===== config.mk =====
export PLATFORM = ihp-sg13g2
export DESIGN_NAME = i2c_write_arbiter_flat
export DESIGN_NICKNAME = d
export VERILOG_FILES = /design/src/rtl/i2c_write_arbiter_if.sv /design/src/rtl/i2c_write_arbiter.sv /design/src/flat_wrapper.sv
export SDC_FILE = /design/constraint.sdc
export NUM_CORES = 1
export LEC_CHECK = 0
export ABC_AREA = 1
export BUFFER_PORTS_ARGS = -buffer_cell sg13g2_buf_2
export CORE_AREA = 20 20 125 118
export DETAILED_ROUTE_END_ITERATION = 16
export DIE_AREA = 0 0 145 138
export PLACE_DENSITY = 0.71
export SYNTH_ARGS = -nofsm -noshare
export SYNTH_HDL_FRONTEND = slang
export SYNTH_SLANG_ARGS = --single-unit
export TNS_END_PERCENT = 5

===== constraint.sdc =====
create_clock -name clk -period 1.1 [get_ports clk]
set_clock_uncertainty 0.15 [all_clocks]
set_input_delay 0.22 -clock clk [delete_from_list [all_inputs] [get_ports clk]]
set_output_delay 0.22 -clock clk [all_outputs]
set_load 0.05 [all_outputs]

===== src/rtl/i2c_write_arbiter_if.sv =====
// rtl/i2c_write_arbiter_if.sv - requester handshakes and I2C master operand bus
// The arbiter takes the slave view; the requesters and the I2C master sit on the master view.
interface i2c_write_arbiter_if;
  logic       i_req0_valid;
  logic [6:0] i_req0_dev;
  logic [7:0] i_req0_addr;
  logic [7:0] i_req0_data;
  logic       o_req0_ready;

  logic       i_req1_valid;
  logic [6:0] i_req1_dev;
  logic [7:0] i_req1_addr;
  logic [7:0] i_req1_data;
  logic       o_req1_ready;

  logic [1:0] o_done;
  logic [1:0] o_timeout;
  logic       o_busy;

  logic       o_i2c_en;
  logic [6:0] o_device_addr;
  logic [7:0] o_data_addr;
  logic [7:0] o_write_data;
  logic       i_done_flag;

  modport slave (
    input  i_req0_valid, i_req0_dev, i_req0_addr, i_req0_data,
    input  i_req1_valid, i_req1_dev, i_req1_addr, i_req1_data,
    input  i_done_flag,
    output o_req0_ready, o_req1_ready,
    output o_done, o_timeout, o_busy,
    output o_i2c_en, o_device_addr, o_data_addr, o_write_data
  );

  modport master (
    output i_req0_valid, i_req0_dev, i_req0_addr, i_req0_data,
    output i_req1_valid, i_req1_dev, i_req1_addr, i_req1_data,
    output i_done_flag,
    input  o_req0_ready, o_req1_ready,
    input  o_done, o_timeout, o_busy,
    input  o_i2c_en, o_device_addr, o_data_addr, o_write_data
  );
endinterface


===== src/rtl/i2c_write_arbiter.sv =====
// rtl/i2c_write_arbiter.sv - round-robin arbiter of two single-byte I2C write requesters
// Holds the master enable until done or timeout, then enforces an idle gap before the next grant.
module i2c_write_arbiter #(
  parameter int GAP_CYCLES     = 1000,
  parameter int TIMEOUT_CYCLES = 65535,
  parameter int CNT_W          = 16
) (
  input  logic               clk,
  input  logic               rst_n,
  i2c_write_arbiter_if.slave bus
);

  localparam int GAP_EFF = (GAP_CYCLES < 1) ? 1 : GAP_CYCLES;
  localparam int TO_EFF  = (TIMEOUT_CYCLES < 1) ? 1 : TIMEOUT_CYCLES;
  localparam logic [CNT_W-1:0] GAP_LAST = CNT_W'(GAP_EFF - 1);
  localparam logic [CNT_W-1:0] TO_LAST  = CNT_W'(TO_EFF - 1);
  localparam logic [CNT_W-1:0] CNT_ONE  = CNT_W'(1);

  typedef enum logic [1:0] {
    ST_IDLE = 2'd0,
    ST_RUN  = 2'd1,
    ST_GAP  = 2'd2
  } state_e;

  state_e           state_q, state_d;
  logic [CNT_W-1:0] cnt_q, cnt_d;
  logic             en_q, en_d;
  logic [6:0]       dev_q, dev_d;
  logic [7:0]       addr_q, addr_d;
  logic [7:0]       data_q, data_d;
  logic             owner_q, owner_d;
  logic             last_q, last_d;
  logic [1:0]       done_q, done_d;
  logic [1:0]       to_q, to_d;

  logic is_idle;
  logic any_valid;
  logic sel;
  logic owner_onehot_hi;

  assign is_idle   = (state_q == ST_IDLE);
  assign any_valid = bus.i_req0_valid | bus.i_req1_valid;

  // Contention goes to whoever was not served last; otherwise the lone requester wins.
  always_comb begin
    sel = 1'b0;
    if (bus.i_req0_valid && bus.i_req1_valid) begin
      sel = ~last_q;
    end else if (bus.i_req1_valid) begin
      sel = 1'b1;
    end
  end

  assign bus.o_req0_ready = is_idle && bus.i_req0_valid && !sel;
  assign bus.o_req1_ready = is_idle && bus.i_req1_valid && sel;

  assign owner_onehot_hi = owner_q;

  always_comb begin
    state_d = state_q;
    cnt_d   = cnt_q;
    en_d    = en_q;
    dev_d   = dev_q;
    addr_d  = addr_q;
    data_d  = data_q;
    owner_d = owner_q;
    last_d  = last_q;
    done_d  = 2'b00;
    to_d    = 2'b00;

    case (state_q)
      ST_IDLE: begin
        if (any_valid) begin
          state_d = ST_RUN;
          en_d    = 1'b1;
          owner_d = sel;
          last_d  = sel;
          cnt_d   = '0;
          if (sel) begin
            dev_d  = bus.i_req1_dev;
            addr_d = bus.i_req1_addr;
            data_d = bus.i_req1_data;
          end else begin
            dev_d  = bus.i_req0_dev;
            addr_d = bus.i_req0_addr;
            data_d = bus.i_req0_data;
          end
        end
      end

      ST_RUN: begin
        // Completion is checked first so a done on the final timeout cycle still counts as done.
        if (bus.i_done_flag) begin
          state_d = ST_GAP;
          en_d    = 1'b0;
          cnt_d   = '0;
          done_d  = owner_onehot_hi ? 2'b10 : 2'b01;
        end else if (cnt_q == TO_LAST) begin
          state_d = ST_GAP;
          en_d    = 1'b0;
          cnt_d   = '0;
          to_d    = owner_onehot_hi ? 2'b10 : 2'b01;
        end else begin
          cnt_d = cnt_q + CNT_ONE;
        end
      end

      ST_GAP: begin
        if (cnt_q == GAP_LAST) begin
          state_d = ST_IDLE;
          cnt_d   = '0;
        end else begin
          cnt_d = cnt_q + CNT_ONE;
        end
      end

      default: begin
        state_d = ST_IDLE;
        en_d    = 1'b0;
        cnt_d   = '0;
      end
    endcase
  end

  always_ff @(posedge clk or negedge rst_n) begin
    if (!rst_n) begin
      state_q <= ST_IDLE;
      cnt_q   <= '0;
      en_q    <= 1'b0;
      dev_q   <= '0;
      addr_q  <= '0;
      data_q  <= '0;
      owner_q <= 1'b0;
      last_q  <= 1'b1;
      done_q  <= 2'b00;
      to_q    <= 2'b00;
    end else begin
      state_q <= state_d;
      cnt_q   <= cnt_d;
      en_q    <= en_d;
      dev_q   <= dev_d;
      addr_q  <= addr_d;
      data_q  <= data_d;
      owner_q <= owner_d;
      last_q  <= last_d;
      done_q  <= done_d;
      to_q    <= to_d;
    end
  end

  assign bus.o_i2c_en      = en_q;
  assign bus.o_device_addr = dev_q;
  assign bus.o_data_addr   = addr_q;
  assign bus.o_write_data  = data_q;
  assign bus.o_done        = done_q;
  assign bus.o_timeout     = to_q;
  assign bus.o_busy        = !is_idle;

endmodule


===== src/flat_wrapper.sv =====
// flat-port wrapper written by rule: the top's interface ports become plain ports
module i2c_write_arbiter_flat 
#(
  parameter int GAP_CYCLES     = 1000,
  parameter int TIMEOUT_CYCLES = 65535,
  parameter int CNT_W          = 16
)
  (clk, rst_n, bus_i_req0_valid, bus_i_req0_dev, bus_i_req0_addr, bus_i_req0_data, bus_i_req1_valid, bus_i_req1_dev, bus_i_req1_addr, bus_i_req1_data, bus_i_done_flag, bus_o_req0_ready, bus_o_req1_ready, bus_o_done, bus_o_timeout, bus_o_busy, bus_o_i2c_en, bus_o_device_addr, bus_o_data_addr, bus_o_write_data);
  i2c_write_arbiter_if bus_i ();
  input  logic clk;
  input  logic rst_n;
  input wire logic [$bits(bus_i.i_req0_valid)-1:0] bus_i_req0_valid;
  input wire logic [$bits(bus_i.i_req0_dev)-1:0] bus_i_req0_dev;
  input wire logic [$bits(bus_i.i_req0_addr)-1:0] bus_i_req0_addr;
  input wire logic [$bits(bus_i.i_req0_data)-1:0] bus_i_req0_data;
  input wire logic [$bits(bus_i.i_req1_valid)-1:0] bus_i_req1_valid;
  input wire logic [$bits(bus_i.i_req1_dev)-1:0] bus_i_req1_dev;
  input wire logic [$bits(bus_i.i_req1_addr)-1:0] bus_i_req1_addr;
  input wire logic [$bits(bus_i.i_req1_data)-1:0] bus_i_req1_data;
  input wire logic [$bits(bus_i.i_done_flag)-1:0] bus_i_done_flag;
  output wire logic [$bits(bus_i.o_req0_ready)-1:0] bus_o_req0_ready;
  output wire logic [$bits(bus_i.o_req1_ready)-1:0] bus_o_req1_ready;
  output wire logic [$bits(bus_i.o_done)-1:0] bus_o_done;
  output wire logic [$bits(bus_i.o_timeout)-1:0] bus_o_timeout;
  output wire logic [$bits(bus_i.o_busy)-1:0] bus_o_busy;
  output wire logic [$bits(bus_i.o_i2c_en)-1:0] bus_o_i2c_en;
  output wire logic [$bits(bus_i.o_device_addr)-1:0] bus_o_device_addr;
  output wire logic [$bits(bus_i.o_data_addr)-1:0] bus_o_data_addr;
  output wire logic [$bits(bus_i.o_write_data)-1:0] bus_o_write_data;
  assign bus_i.i_req0_valid = bus_i_req0_valid;
  assign bus_i.i_req0_dev = bus_i_req0_dev;
  assign bus_i.i_req0_addr = bus_i_req0_addr;
  assign bus_i.i_req0_data = bus_i_req0_data;
  assign bus_i.i_req1_valid = bus_i_req1_valid;
  assign bus_i.i_req1_dev = bus_i_req1_dev;
  assign bus_i.i_req1_addr = bus_i_req1_addr;
  assign bus_i.i_req1_data = bus_i_req1_data;
  assign bus_i.i_done_flag = bus_i_done_flag;
  assign bus_o_req0_ready = bus_i.o_req0_ready;
  assign bus_o_req1_ready = bus_i.o_req1_ready;
  assign bus_o_done = bus_i.o_done;
  assign bus_o_timeout = bus_i.o_timeout;
  assign bus_o_busy = bus_i.o_busy;
  assign bus_o_i2c_en = bus_i.o_i2c_en;
  assign bus_o_device_addr = bus_i.o_device_addr;
  assign bus_o_data_addr = bus_i.o_data_addr;
  assign bus_o_write_data = bus_i.o_write_data;
  i2c_write_arbiter #(.GAP_CYCLES(GAP_CYCLES), .TIMEOUT_CYCLES(TIMEOUT_CYCLES), .CNT_W(CNT_W)) u_core (.clk(clk), .rst_n(rst_n), .bus(bus_i));
endmodule

## Word-level counts from Yosys, hierarchy flattened

Index checks and enable logic that the tools add are counted.

| word-level totals | value |
|---|---|
| register bits | 48 |
| bits of input ports | 51 |
| word-level logic and storage cells | 57 |

| cells by class | value |
|---|---|
| $add $sub $neg | 1 |
| equality and inequality tests | 7 |
| multiplexer cells | 25 |
| bitwise logic cells | 3 |
| reductions and logical operators | 11 |

Operators by type and width:

| cell | number |
|---|---|
| 2-to-1 mux 16 bit | 4 |
| case mux 16 bit (3 select lines) | 1 |
| 2-to-1 mux 2 bit | 10 |
| adder 16 x 1 -> 16 bit (second input constant) | 1 |
| equality test 16 x 10 -> 1 bit (second input constant) | 1 |
| equality test 16 bit (second input constant) | 1 |
| 2-to-1 mux 8 bit | 2 |
| 2-to-1 mux 7 bit | 1 |
| case mux 2 bit (3 select lines) | 1 |
| AND reduction 3 bit | 2 |
| logical AND 1 bit | 5 |
| 2-to-1 mux 1 bit | 5 |
| != test 3 x 2 -> 1 bit (second input constant) | 1 |
| case mux 1 bit (3 select lines) | 1 |
| equality test 2 x 1 -> 1 bit (second input constant) | 1 |
| equality test 2 bit (second input constant) | 1 |
| logical NOT 1 bit | 2 |
| logical NOT 2 bit | 1 |
| != test 2 x 1 -> 1 bit (second input constant) | 1 |
| != test 2 bit (second input constant) | 1 |
| inverter 1 bit | 2 |
| AND reduction 2 bit | 1 |
| OR 1 bit | 1 |

## Depth between registers and ports, before layout

Gate-level depths: netlist of run 1.

| logic depth | value |
|---|---|
| depth in word-level cells | 4 |
| mapped depth | 9 |
| depth with buffers taken out | 9 |

## Worst setup path after synthesis of run 1

Ideal clock, no wire load.

| path | value |
|---|---|
| path type | register to register |
| from | register u_core.state_q[0] |
| to | register u_core.addr_q[0], in the netlist u_core.bus.o_data_addr[0] |
| setup time | 0.130 ns |
| arrival | 1.066 ns |
| required time | 0.820 ns |
| path slack | -0.246 ns |
| cell stages (with the launch flop) | 8 |
| path buffers | 0 |
| period minus slack after synthesis | 1.346 ns |
| cell sequence | dfrbpq_1 nor2_1 inv_2 nor2_2 inv_2 nor2_2 inv_2 o21ai_1 |

| between the ends | value |
|---|---|
| longest elaborated chain between the ends | 2 |

RTL lines:

| item | line | source |
|---|---|---|
| start: declaration | i2c_write_arbiter.sv:25 | `state_e state_q, state_d;` |
| start signal: assignment | i2c_write_arbiter.sv:138 | `state_q <= state_d;` |
| logical NOT 2 bit | i2c_write_arbiter.sv:71 | `case (state_q)` |
| AND reduction 2 bit (no line) | n/a |  |
| end signal: assignment | i2c_write_arbiter.sv:142 | `addr_q <= addr_d;` |
| end: declaration | i2c_write_arbiter.sv:29 | `logic [7:0] addr_q, addr_d;` |

No other way between the ends.
A chain may end at the register's enable or synchronous reset.

## Final worst setup path of run 1

| path | value |
|---|---|
| from | register u_core.state_q[1] |
| to | output port bus_o_req0_ready |

| between the ends | value |
|---|---|
| longest elaborated chain between the ends | 3 |

RTL lines:

| item | line | source |
|---|---|---|
| logical NOT 2 bit | i2c_write_arbiter.sv:41 | `assign is_idle = (state_q == ST_IDLE);` |
| logical AND 1 bit (2 in series) | i2c_write_arbiter.sv:54 | `assign bus.o_req0_ready = is_idle && bus.i_req0_valid && !sel;` |
| end: declaration | flat_wrapper.sv:21 | `output wire logic [$bits(bus_i.o_req0_ready)-1:0] bus_o_req0_ready;` |

No other way between the ends.

==> results of run 1 <==
## tightest hold or removal path, delay by kind of cell
kind	cells	cell delay, ns
compound gates	1	0.06
buf+inv	2	0.09
## state kept, by name (all words and copies together), names as in the netlist
name	cells
u_core.owner_onehot_hi	1
u_core.last_q	1
u_core.bus.o_write_data	8
u_core.bus.o_i2c_en	1
u_core.cnt_q	16
u_core.bus.o_device_addr	7
u_core.bus.o_done	2
u_core.state_q	2
u_core.bus.o_timeout	2
u_core.bus.o_data_addr	8
## cell families after synthesis
family / after synthesis / share of synthesized area (%)
AO/OA/AOI/OAI: 46 / 10.91
flip-flops: 48 / 56.63
buffers and inverters: 51 / 7.078
AND/OR/NAND/NOR: 124 / 24.34
XOR/XNOR: 3 / 1.049
## stage by stage
stage	TNS [ns]	setup slack [ns]	hold WS, ns	total power [mW]
final	-1.082	-0.1157	0.01666	6.609
after global routing	-3.685	-0.1830	0.002244	6.902
after CTS	-1.858	-0.1361	0.00008310	6.577
after detailed placement	-3.083	-0.1648	0.1347	5.838
after global placement	-1.894	-0.07664	0.1274	5.787
after floorplan	-1.786	-0.1238	0.1093	4.841
## per-layer routing
layer   routed length, um  track usage [%]  vias up  share of wire (%)
Metal1                  -                -     1240                  -
Metal2               4865            14.99      994                 51
Metal3               4447            11.14       34                 47
Metal4                246           0.2079        0                2.6
Metal5                  0                0        -                  0
## power by group through the flow
stage                     registers, mW  logic (mW)  clock network, mW
final                              3.31        2.64              0.662
after global routing               3.34        2.83              0.731
after CTS                          3.31        2.59              0.684
after detailed placement           3.31        2.52                  0
after global placement             3.32        2.46                  0
after floorplan                    4.01       0.835                  0
## final timing paths
path / slack (ns) / startpoint / cells past startpoint / end
min reg2reg: 0.15 / u_core.owner_onehot_hi / 1 / u_core.bus.o_done[0]
max in group asynchronous: 0.40 / rst_n / 2 / u_core.cnt_q[2]
max: -0.12 / u_core.state_q[1] / 6 / bus_o_req0_ready
min in group asynchronous: 0.08 / rst_n / 1 / u_core.bus.o_write_data[0]
min: 0.02 / bus_i_req0_dev[6] / 3 / u_core.bus.o_device_addr[6]
max reg2reg: -0.10 / u_core.cnt_q[1] / 7 / u_core.cnt_q[10]
## placed cells by master (no fill, tap or decap)
master / count
inv_1: 41
and3_1: 2
buf_4: 13
inv_2: 2
nor2b_2: 2
dfrbpq_1: 40
buf_2: 92
nand3_1: 11
nand4_1: 1
o21ai_1: 11
nand2_1: 52
nand3b_1: 1
inv_4: 3
a21o_1: 1
nor3_1: 4
a21oi_2: 1
xnor2_1: 3
nor2b_1: 4
dfrbpq_2: 8
a21oi_1: 15
nor3_2: 1
a22oi_1: 18
buf_1: 53
nor2_1: 17
nor2_2: 14
dlygate4sd3_1: 8
buf_8: 6
nand2b_1: 4
nand2_2: 11
## timing repair
action                     4_1_cts  5_1_grt
gates resized for setup         18       27
hold buffers                     5        3
setup buffers                    3        1
setup endpoints to repair       23       47
cloned                           0        0
pin swaps                        4        2
hold endpoints to repair         6        3
## layout make-up
type | count | area, um2
multi-input cells | 173 | 1575
flip-flops and latches | 48 | 2366
fillers | 547 | 3997
clock buffers | 9 | 130.6
inverters | 46 | 270.3
repair buffers | 163 | 1550
==> summary.md, run 1 <==
| Metric | Value |
|---|---|
| Clock sinks | 48 |
| Buffers on Ports | ~80 |
| Top post-synthesis cells by area | dfrbpq_1, nand2_1, inv_1 |
| Most frequent CP cell | nor2_2 |
| First-pass GRT wire length | 14.49 mm |
| Root Buffer | buf_4 |
| Antenna violations before repair | 0 |
| Die area | between 0.02 and 0.025 mm2 |
| Distinct cells, synth | 23 |
| Slowest cell delay on critical path | about 0.19 ns |
| Number of iterations in the first detailed-routing pass | 4 |
| Worst vdd ir | 17450 uV |
| First DRT Iteration DRCs | 96 |
| Sequential fraction of the synthesis area | 56.63% |
| Hold Vio Cnt, Final | 0 |
| Critical Path RT | between 0.7 and 0.8 ns |
| F_max | 0.8226 GHz |
| Max-fanout violation count | 0 |
| Die X | between 100 and 150 um |
| DRT Wirelength | 9.559 mm |
| Remaining Overflow, GRT | 0 |
| Clock latency on the worst-skew pair | 0.23 ns |
| Yosys reg bits | 48 |
| Nets | 492 |
| Worst-Margin Slew | around 0.24 ns |
| Initial Utilization | 42.00% |
| Final min period | ~1.2 ns |
| Global Route Usage Sum | 6.474% |
| Final core utilization | 59.58% |
| Final worst slack | -0.1157 ns |
| CP Capture Type | output pin |
| Syn_area_per_cell | 15.27 um2 |
| Clk buf depth | 2 |
| Cell Area, Synth | 0.004153 mm2 |
| Hpwl dp | 7.609 mm |
| Predominant post-synthesis flop cell | dfrbpq_1 |
| H-tree Lvls | 3 |
| Final ANT Viol Nets | 0 |
| DR WL/cell | 21.77 um |
| Sequential Power Share | between 50% and 60% |
| Number of global-route vias before repair | 2391 |
| Syn. warnings | 1 |
| Clock-pin slew of the registers on the worst-case setup and hold paths | 0.05 ns |
| Most frequent cell after synthesis | nand2_1 |
| CP Launch Type | flop |
| Via count | 2268 |
| CTS tree | built |
| Arr. time, crit path | 0.85 ns |
| Combinational Power Share | around two fifths |
| Status | finished with violations |
| Sw Pwr | 2.213 mW |
| Fin area | a little under 0.006 mm2 |
| Drt drc | 0 |
| Average via count per standard cell | 5.166 |
| Area Growth Syn to Fin | 41.85% |
| Syn Inst Count | 272 |
| Buf/Inv on CP | 3 |
| Yosys top cell by area | dfrbpq_1 |
| Largest net degree at the start of global routing | 9 |
| RSZ-0062 raised after global routing | true |
| P_leak | 283.7 nW |
| Cells after DPL | 418 |
| Core ar. | 0.009888 mm2 |
| Failing checks | negative setup slack |
| Die Y | 138 um |
| Worst path top cell family by delay | simple AND/OR/NAND/NOR gates |
| Power Density | 1122 mW/mm2 |
| Well-tap cell count | 0 |
| Post-synth top area share | 56.63% |
| Kind of critical path | reg -> out |
| Final period util | 110.5% |
| Fin. max-slew vios | 0 |
| Placed instance area | between 0.005 and 0.006 mm2 |
| Sw Ratio | 33.49% |
| Routability cong. | 0.5832 |
| Clk pwr share | 10.0% |
| Number of diodes | 0 |
| CP max-delay cell | dfrbpq_2 |
| Commonest cells post-synth | nand2_1, dfrbpq_1, inv_1 |
| Share of layout cells above drive strength 1 | 34.85% |
| Max_cap viols | 0 |
| Final setup fails | 28 |
| CTS Buf Count | 9 |
| I/O pin cnt | 82 |
| Syn Nets | 323 |
| Hold Path Class | in -> reg |
| Non-Filler Instances | about 440 |
| Cell Int Power | approximately 4.4 mW |
| Slew margin rel. | 90.27% |
| CP Max Fanout | 3 |
| Rows | 25 |
| Cells along the critical path | nor2_2 -> inv_4 -> nor2_2 -> inv_4 -> nor2_2 -> buf_8 |
(Power assumes the default switching activity.)
==> inputs of run 2 (changes only) <==
Settings changed: SKIP_CTS_REPAIR_TIMING set to 1.
==> summary.md, run 2 (synthesis results as in run 1) <==
| Metric | Value |
|---|---|
| Status | finished with violations |
| Failing checks | negative setup slack |
| Metal2 WL | 5.070 mm (+4.2%) |
| Top Layer Used | Metal4 |
| Die area | 0.02001 mm2 (unchanged) |
| CTS Buf Count | 9 (unchanged) |
| Routability cong. | 0.5832 (unchanged) |
| Buffers on Ports | 81 (unchanged) |
| Worst-Margin Slew | 0.2449 ns (+0.0008104 ns) |
| Core ar. | 0.009888 mm2 (unchanged) |
| CP Launch Type | flop |
| Initial Utilization | 42.00% (unchanged) |
| Final min period | 1.259 ns (+0.04296 ns) |
| RSZ-0062 raised after global routing | true |
| First-pass GRT wire length | 14.16 mm (-2.3%) |
| Worst vdd ir | 19220 uV (+10%) |
| Hold Path Class | in -> reg |
| Number of iterations in the first detailed-routing pass | 4 (unchanged) |
| CP Max Fanout | 4 (+1) |
| Commonest non-fill, non-tap cell in the layout | buf_2 |
| Pre-CTS WS | -0.1648 ns (unchanged) |
| Max_cap viols | 0 (unchanged) |
| Die X | 145 um (unchanged) |
| Hold Vio Cnt, Final | 0 (unchanged) |
| Rows | 25 (unchanged) |
| DRT Wirelength | 9.672 mm (+1.2%) |
| Average via count per standard cell | 5.138 (-0.54%) |
| Post-route setup TNS | -1.212 ns (-0.1297 ns) |
| Clk buf depth | 2 (unchanged) |
| Root Buffer | buf_4 |
| P_leak | 284.2 nW (+0.17%) |
| Nets | 494 (+0.41%) |
| Max-fanout violation count | 0 (unchanged) |
| Clock-pin slew of the registers on the worst-case setup and hold paths | 0.05 ns (about the same) |
| H-tree Lvls | 3 (unchanged) |
| Largest net degree at the start of global routing | 9 (unchanged) |
| Slew margin rel. | 90.23% (about the same) |
| Hold Worst Slack | 0.006387 ns (-0.01027 ns) |
| Final setup fails | 30 (+7.1%) |
| Clock latency on the worst-skew pair | 0.23 ns (about the same) |
| Antenna violations before repair | 0 (unchanged) |
| Fin. max-slew vios | 0 (unchanged) |
| Remaining Overflow, GRT | 0 (unchanged) |
| First DRT Iteration DRCs | 99 (+3.1%) |
| Arr. time, crit path | 0.89 ns (+0.04 ns) |
| Kind of critical path | reg -> out |
| Via count | 2266 (-0.088%) |
| Share of layout cells above drive strength 1 | 34.47% (-0.38 points) |
| Metal3 WL | 4.390 mm (-1.3%) |
| CTS tree | built |
| DR WL/cell | 21.93 um (+0.72%) |
| Final ANT Viol Nets | 0 (unchanged) |
| Die Y | 138 um (unchanged) |
| Metal4 WL | 211 um (-14%) |
| F_max | 0.7945 GHz (-3.4%) |
| Final worst slack | -0.1587 ns (-0.04296 ns) |
| Largest Register | u_core.cnt_q |
| Total Power | 6.623 mW (+0.22%) |
| Drt drc | 0 (unchanged) |
| Number of diodes | 0 (unchanged) |
| Area Growth Syn to Fin | 41.46% |
| I/O pin cnt | 82 (unchanged) |
| Largest register FFs | 16 (unchanged) |
| Power Density | 1127 mW/mm2 (+0.49%) |
| Most frequent cells in the layout | buf_2, buf_1, nand2_1 |
| Clock sinks | 48 (unchanged) |
| Global Route Usage Sum | 6.354% (-0.12 points) |
| Number of global-route vias before repair | 2351 (-1.7%) |
| Final period util | 114.4% (+3.9 points) |
| Critical Path RT | 0.73 ns (about the same) |
| CP Capture Type | output pin |
| Hpwl dp | 7.609 mm (unchanged) |
| Well-tap cell count | 0 (unchanged) |
[run 2: changes by cell type in the layout (fill, tap and decap cells not counted), sizes merged]
cell / delta
buf: +4
dlygate4sd3: -2
[run 2: per-layer routing]
metal,vias up,track usage (%)
Metal1,1243,-
Metal2,985,14.46
Metal3,38,11.12
Metal4,0,0.2079
Metal5,-,0
[run 2: worst paths after layout]
path,start,end,slack (ns),depth (start not counted)
worst min register to register,u_core.owner_onehot_hi,u_core.bus.o_done[0],0.14,1
min in group asynchronous,rst_n,u_core.bus.o_write_data[0],0.08,1
max in group asynchronous,rst_n,u_core.cnt_q[2],0.41,2
worst max-delay path,u_core.state_q[0],bus_o_req0_ready,-0.16,6
worst max register to register,u_core.state_q[0],u_core.cnt_q[10],-0.11,9
worst min-delay path,bus_i_req0_data[3],u_core.bus.o_write_data[3],0.006,3
[run 2: area by class of cell]
cell class	instances	area [um2]
clock buffer	9	130.6
timing repair buffer	165	1535
fill	548	4013
inverter	46	272.2
sequential	48	2362
multi-input combinational	173	1575
[run 2: critical path: stages (launching register included)]
cell	delay (ns)
dfrbpq_2	0.20
nor2_2	0.09
inv_4	0.04
nor2_2	0.08
inv_4	0.04
nor2_2	0.09
buf_8	0.12
[run 2: metrics by stage]
step | instance area [um2] | util [%] | instances
after global routing | 5875 | 59.41 | 441
final | 5875 | 59.41 | 441
after CTS | 5581 | 56.44 | 427
after floorplan | 4168 | - | 272
after global placement | 5450 | 55.12 | 418
after detailed placement | 5450 | 55.12 | 418
[run 2: where the power goes]
group          internal (mW)  switching, mW
clock network          0.301          0.360
registers               3.12          0.185
logic                  0.970           1.69
==> inputs of run 3 (changes only) <==
Settings changed: CELL_PAD_IN_SITES_DETAIL_PLACEMENT set to 1, CELL_PAD_IN_SITES_GLOBAL_PLACEMENT set to 2, CORE_AREA 20 20 125 118 to 20 20 150 140, DIE_AREA 0 0 145 138 to 0 0 170 160, PLACE_DENSITY 0.71 to unset, PLACE_DENSITY_LB_ADDON set to 0.08.
==> summary.md, run 3 (synthesis results as in run 1) <==
| Metric | Value |
|---|---|
| Number of global-route vias before repair | 2533 (+7.7%) |
| Max-fanout violation count | 0 (unchanged) |
| RSZ-0062 raised after global routing | true |
| Number of diodes | 0 (unchanged) |
| CTS Buf Count | 9 (unchanged) |
| Slew margin rel. | 90.94% (+0.71 points) |
| Worst-Margin Slew | 0.2271 ns (-0.01781 ns) |
| Die Y | 160 um (+16%) |
| Via count | 2247 (-0.84%) |
| Failing checks | negative setup slack |
| Remaining Overflow, GRT | 0 (unchanged) |
| Critical Path RT | 0.73 ns (about the same) |
| Clock-pin slew of the registers on the worst-case setup and hold paths | 0.05 ns (about the same) |
| Largest Register | u_core.cnt_q |
| Initial Utilization | 27.35% (-15 points) |
| Fin. max-slew vios | 0 (unchanged) |
| Root Buffer | buf_4 |
| Final worst slack | -0.1801 ns (-0.02145 ns) |
| Slowest cell delay on critical path | 0.20 ns (about the same) |
| Metal3 WL | 4.602 mm (+4.8%) |
| Metal2 WL | 5.955 mm (+17%) |
| Status | finished with violations |
| Hold Vio Cnt, Final | 0 (unchanged) |
| Routability cong. | 0.5651 (-3.1%) |
| CTS tree | built |
| DR WL/cell | 23.62 um (+7.7%) |
| Final setup fails | 24 (-20%) |
| Buffers on Ports | 81 (unchanged) |
| I/O pin cnt | 82 (unchanged) |
| DRT Wirelength | 10.65 mm (+10%) |
| Metal4 WL | 95 um (-55%) |
| Clk buf depth | 2 (unchanged) |
| Worst vdd ir | 19980 uV (+4.0%) |
| Commonest non-fill, non-tap cell in the layout | buf_2 |
| Global Route Usage Sum | 5.471% (-0.88 points) |
| Hpwl dp | 8.621 mm (+13%) |
| Drt drc | 0 (unchanged) |
| FF-to-FF setup slack | -0.11 ns (about the same) |
| P_leak | 561.8 nW (+98%) |
| CP max-delay cell | dfrbpq_2 |
| Number of iterations in the first detailed-routing pass | 4 (unchanged) |
| First DRT Iteration DRCs | 67 (-32%) |
| Hold Path Class | in -> reg |
| Top Layer Used | Metal4 |
| Die X | 170 um (+17%) |
| Clock latency on the worst-skew pair | 0.23 ns (about the same) |
| H-tree Lvls | 3 (unchanged) |
| Post-route setup TNS | -1.331 ns (-0.1191 ns) |
| Reg2reg start | u_core.cnt_q[0] |
| Hold depth | 3 (unchanged) |
| F_max | 0.7812 GHz (-1.7%) |
| Hold EP | u_core.bus.o_device_addr[5] |
| Reg-to-reg critical path endpoint | u_core.cnt_q[9] |
| Kind of critical path | reg -> out |
| Rows | 31 (+24%) |
| Pre-CTS WS | -0.1668 ns (-0.002040 ns) |
| Average via count per standard cell | 4.982 (-3.0%) |
| Final min period | 1.280 ns (+0.02145 ns) |
| CP Max Fanout | 4 (unchanged) |
| Nets | 504 (+2.0%) |
| Die area | 0.02720 mm2 (+36%) |
| Antenna violations before repair | 0 (unchanged) |
| Clock sinks | 48 (unchanged) |
| Total Power | 6.777 mW (+2.3%) |
| Core ar. | 0.01519 mm2 (+54%) |
| First-pass GRT wire length | 16.59 mm (+17%) |
| Worst hold start | bus_i_req0_dev[5] |
| Cells along the critical path | nor2_2 -> inv_4 -> nor2_2 -> inv_4 -> nor2_2 -> buf_8 |
| Well-tap cell count | 0 (unchanged) |
| Share of layout cells above drive strength 1 | 37.47% (+3.0 points) |
| Max_cap viols | 0 (unchanged) |
| Largest register FFs | 16 (unchanged) |
| Area Growth Syn to Fin | 47.84% |
| Most frequent cells in the layout | buf_2, buf_1, nand2_1 |
| Most frequent CP cell | nor2_2 |
| Worst Reg-to-Reg Cells | 9 (unchanged) |
| CP Capture Type | output pin |
| Arr. time, crit path | 0.91 ns (+0.02 ns) |
| CP Launch Type | flop |
| Power Density | 1104 mW/mm2 (-2.1%) |
| Final period util | 116.4% (+1.9 points) |
| Largest net degree at the start of global routing | 9 (unchanged) |
| Final ANT Viol Nets | 0 (unchanged) |
-- run 3: through the flow --
stage / std cells / hold WS (ns) / area, um2 / util [%]
6_report: 451 / 0.009609 / 6140 / 40.43
4_1_cts: 431 / -0.007870 / 5686 / 37.44
2_1_floorplan: 272 / 0.1093 / 4168 / -
5_1_grt: 451 / 0.0001538 / 6140 / 40.43
3_5_place_dp: 422 / 0.1384 / 5556 / 36.58
3_3_place_gp: 422 / 0.1342 / 5556 / 36.58
-- run 3: report_power, final --
part	total [mW]	switching, mW	internal, mW
clock	0.689	0.387	0.301
sequential	3.30	0.176	3.12
combinational	2.79	1.71	1.08
-- run 3: metal layers --
layer | up-vias | global-route usage, %
Metal4 | 0 | 0
Metal3 | 15 | 8.770
Metal5 | - | 0
Metal1 | 1264 | -
Metal2 | 968 | 13.64
-- run 3: worst max-delay path: cells and delay by family, from the launching register on --
kind	cells	cell delay [ns]
flops	1	0.20
buf+inv	3	0.20
simple gates	3	0.27
-- run 3: final cells by class --
| class | instances | area (um2) |
|---|---|---|
| Multi-Input combinational cell | 173 | 1606 |
| Fill cell | 1116 | 9047 |
| Timing Repair Buffer | 175 | 1760 |
| Clock buffer | 9 | 130.6 |
| Sequential cell | 48 | 2373 |
| Inverter | 46 | 270.3 |
-- run 3: worst max-delay path by stage --
| stage | to | startpoint | depth (start not counted) | slack, ns |
|---|---|---|---|---|
| 6_report | bus_o_req0_ready | u_core.state_q[0] | 6 | -0.18 |
| 5_1_grt | bus_o_req0_ready | u_core.state_q[0] | 6 | -0.26 |
| 4_1_cts | bus_o_req0_ready | u_core.state_q[1] | 6 | -0.32 |
| 3_5_place_dp | u_core.cnt_q[10] | u_core.cnt_q[0] | 8 | -0.17 |
| 3_3_place_gp | u_core.cnt_q[10] | u_core.cnt_q[0] | 8 | -0.15 |
| 2_1_floorplan | u_core.bus.o_data_addr[0] | u_core.state_q[1] | 7 | -0.12 |
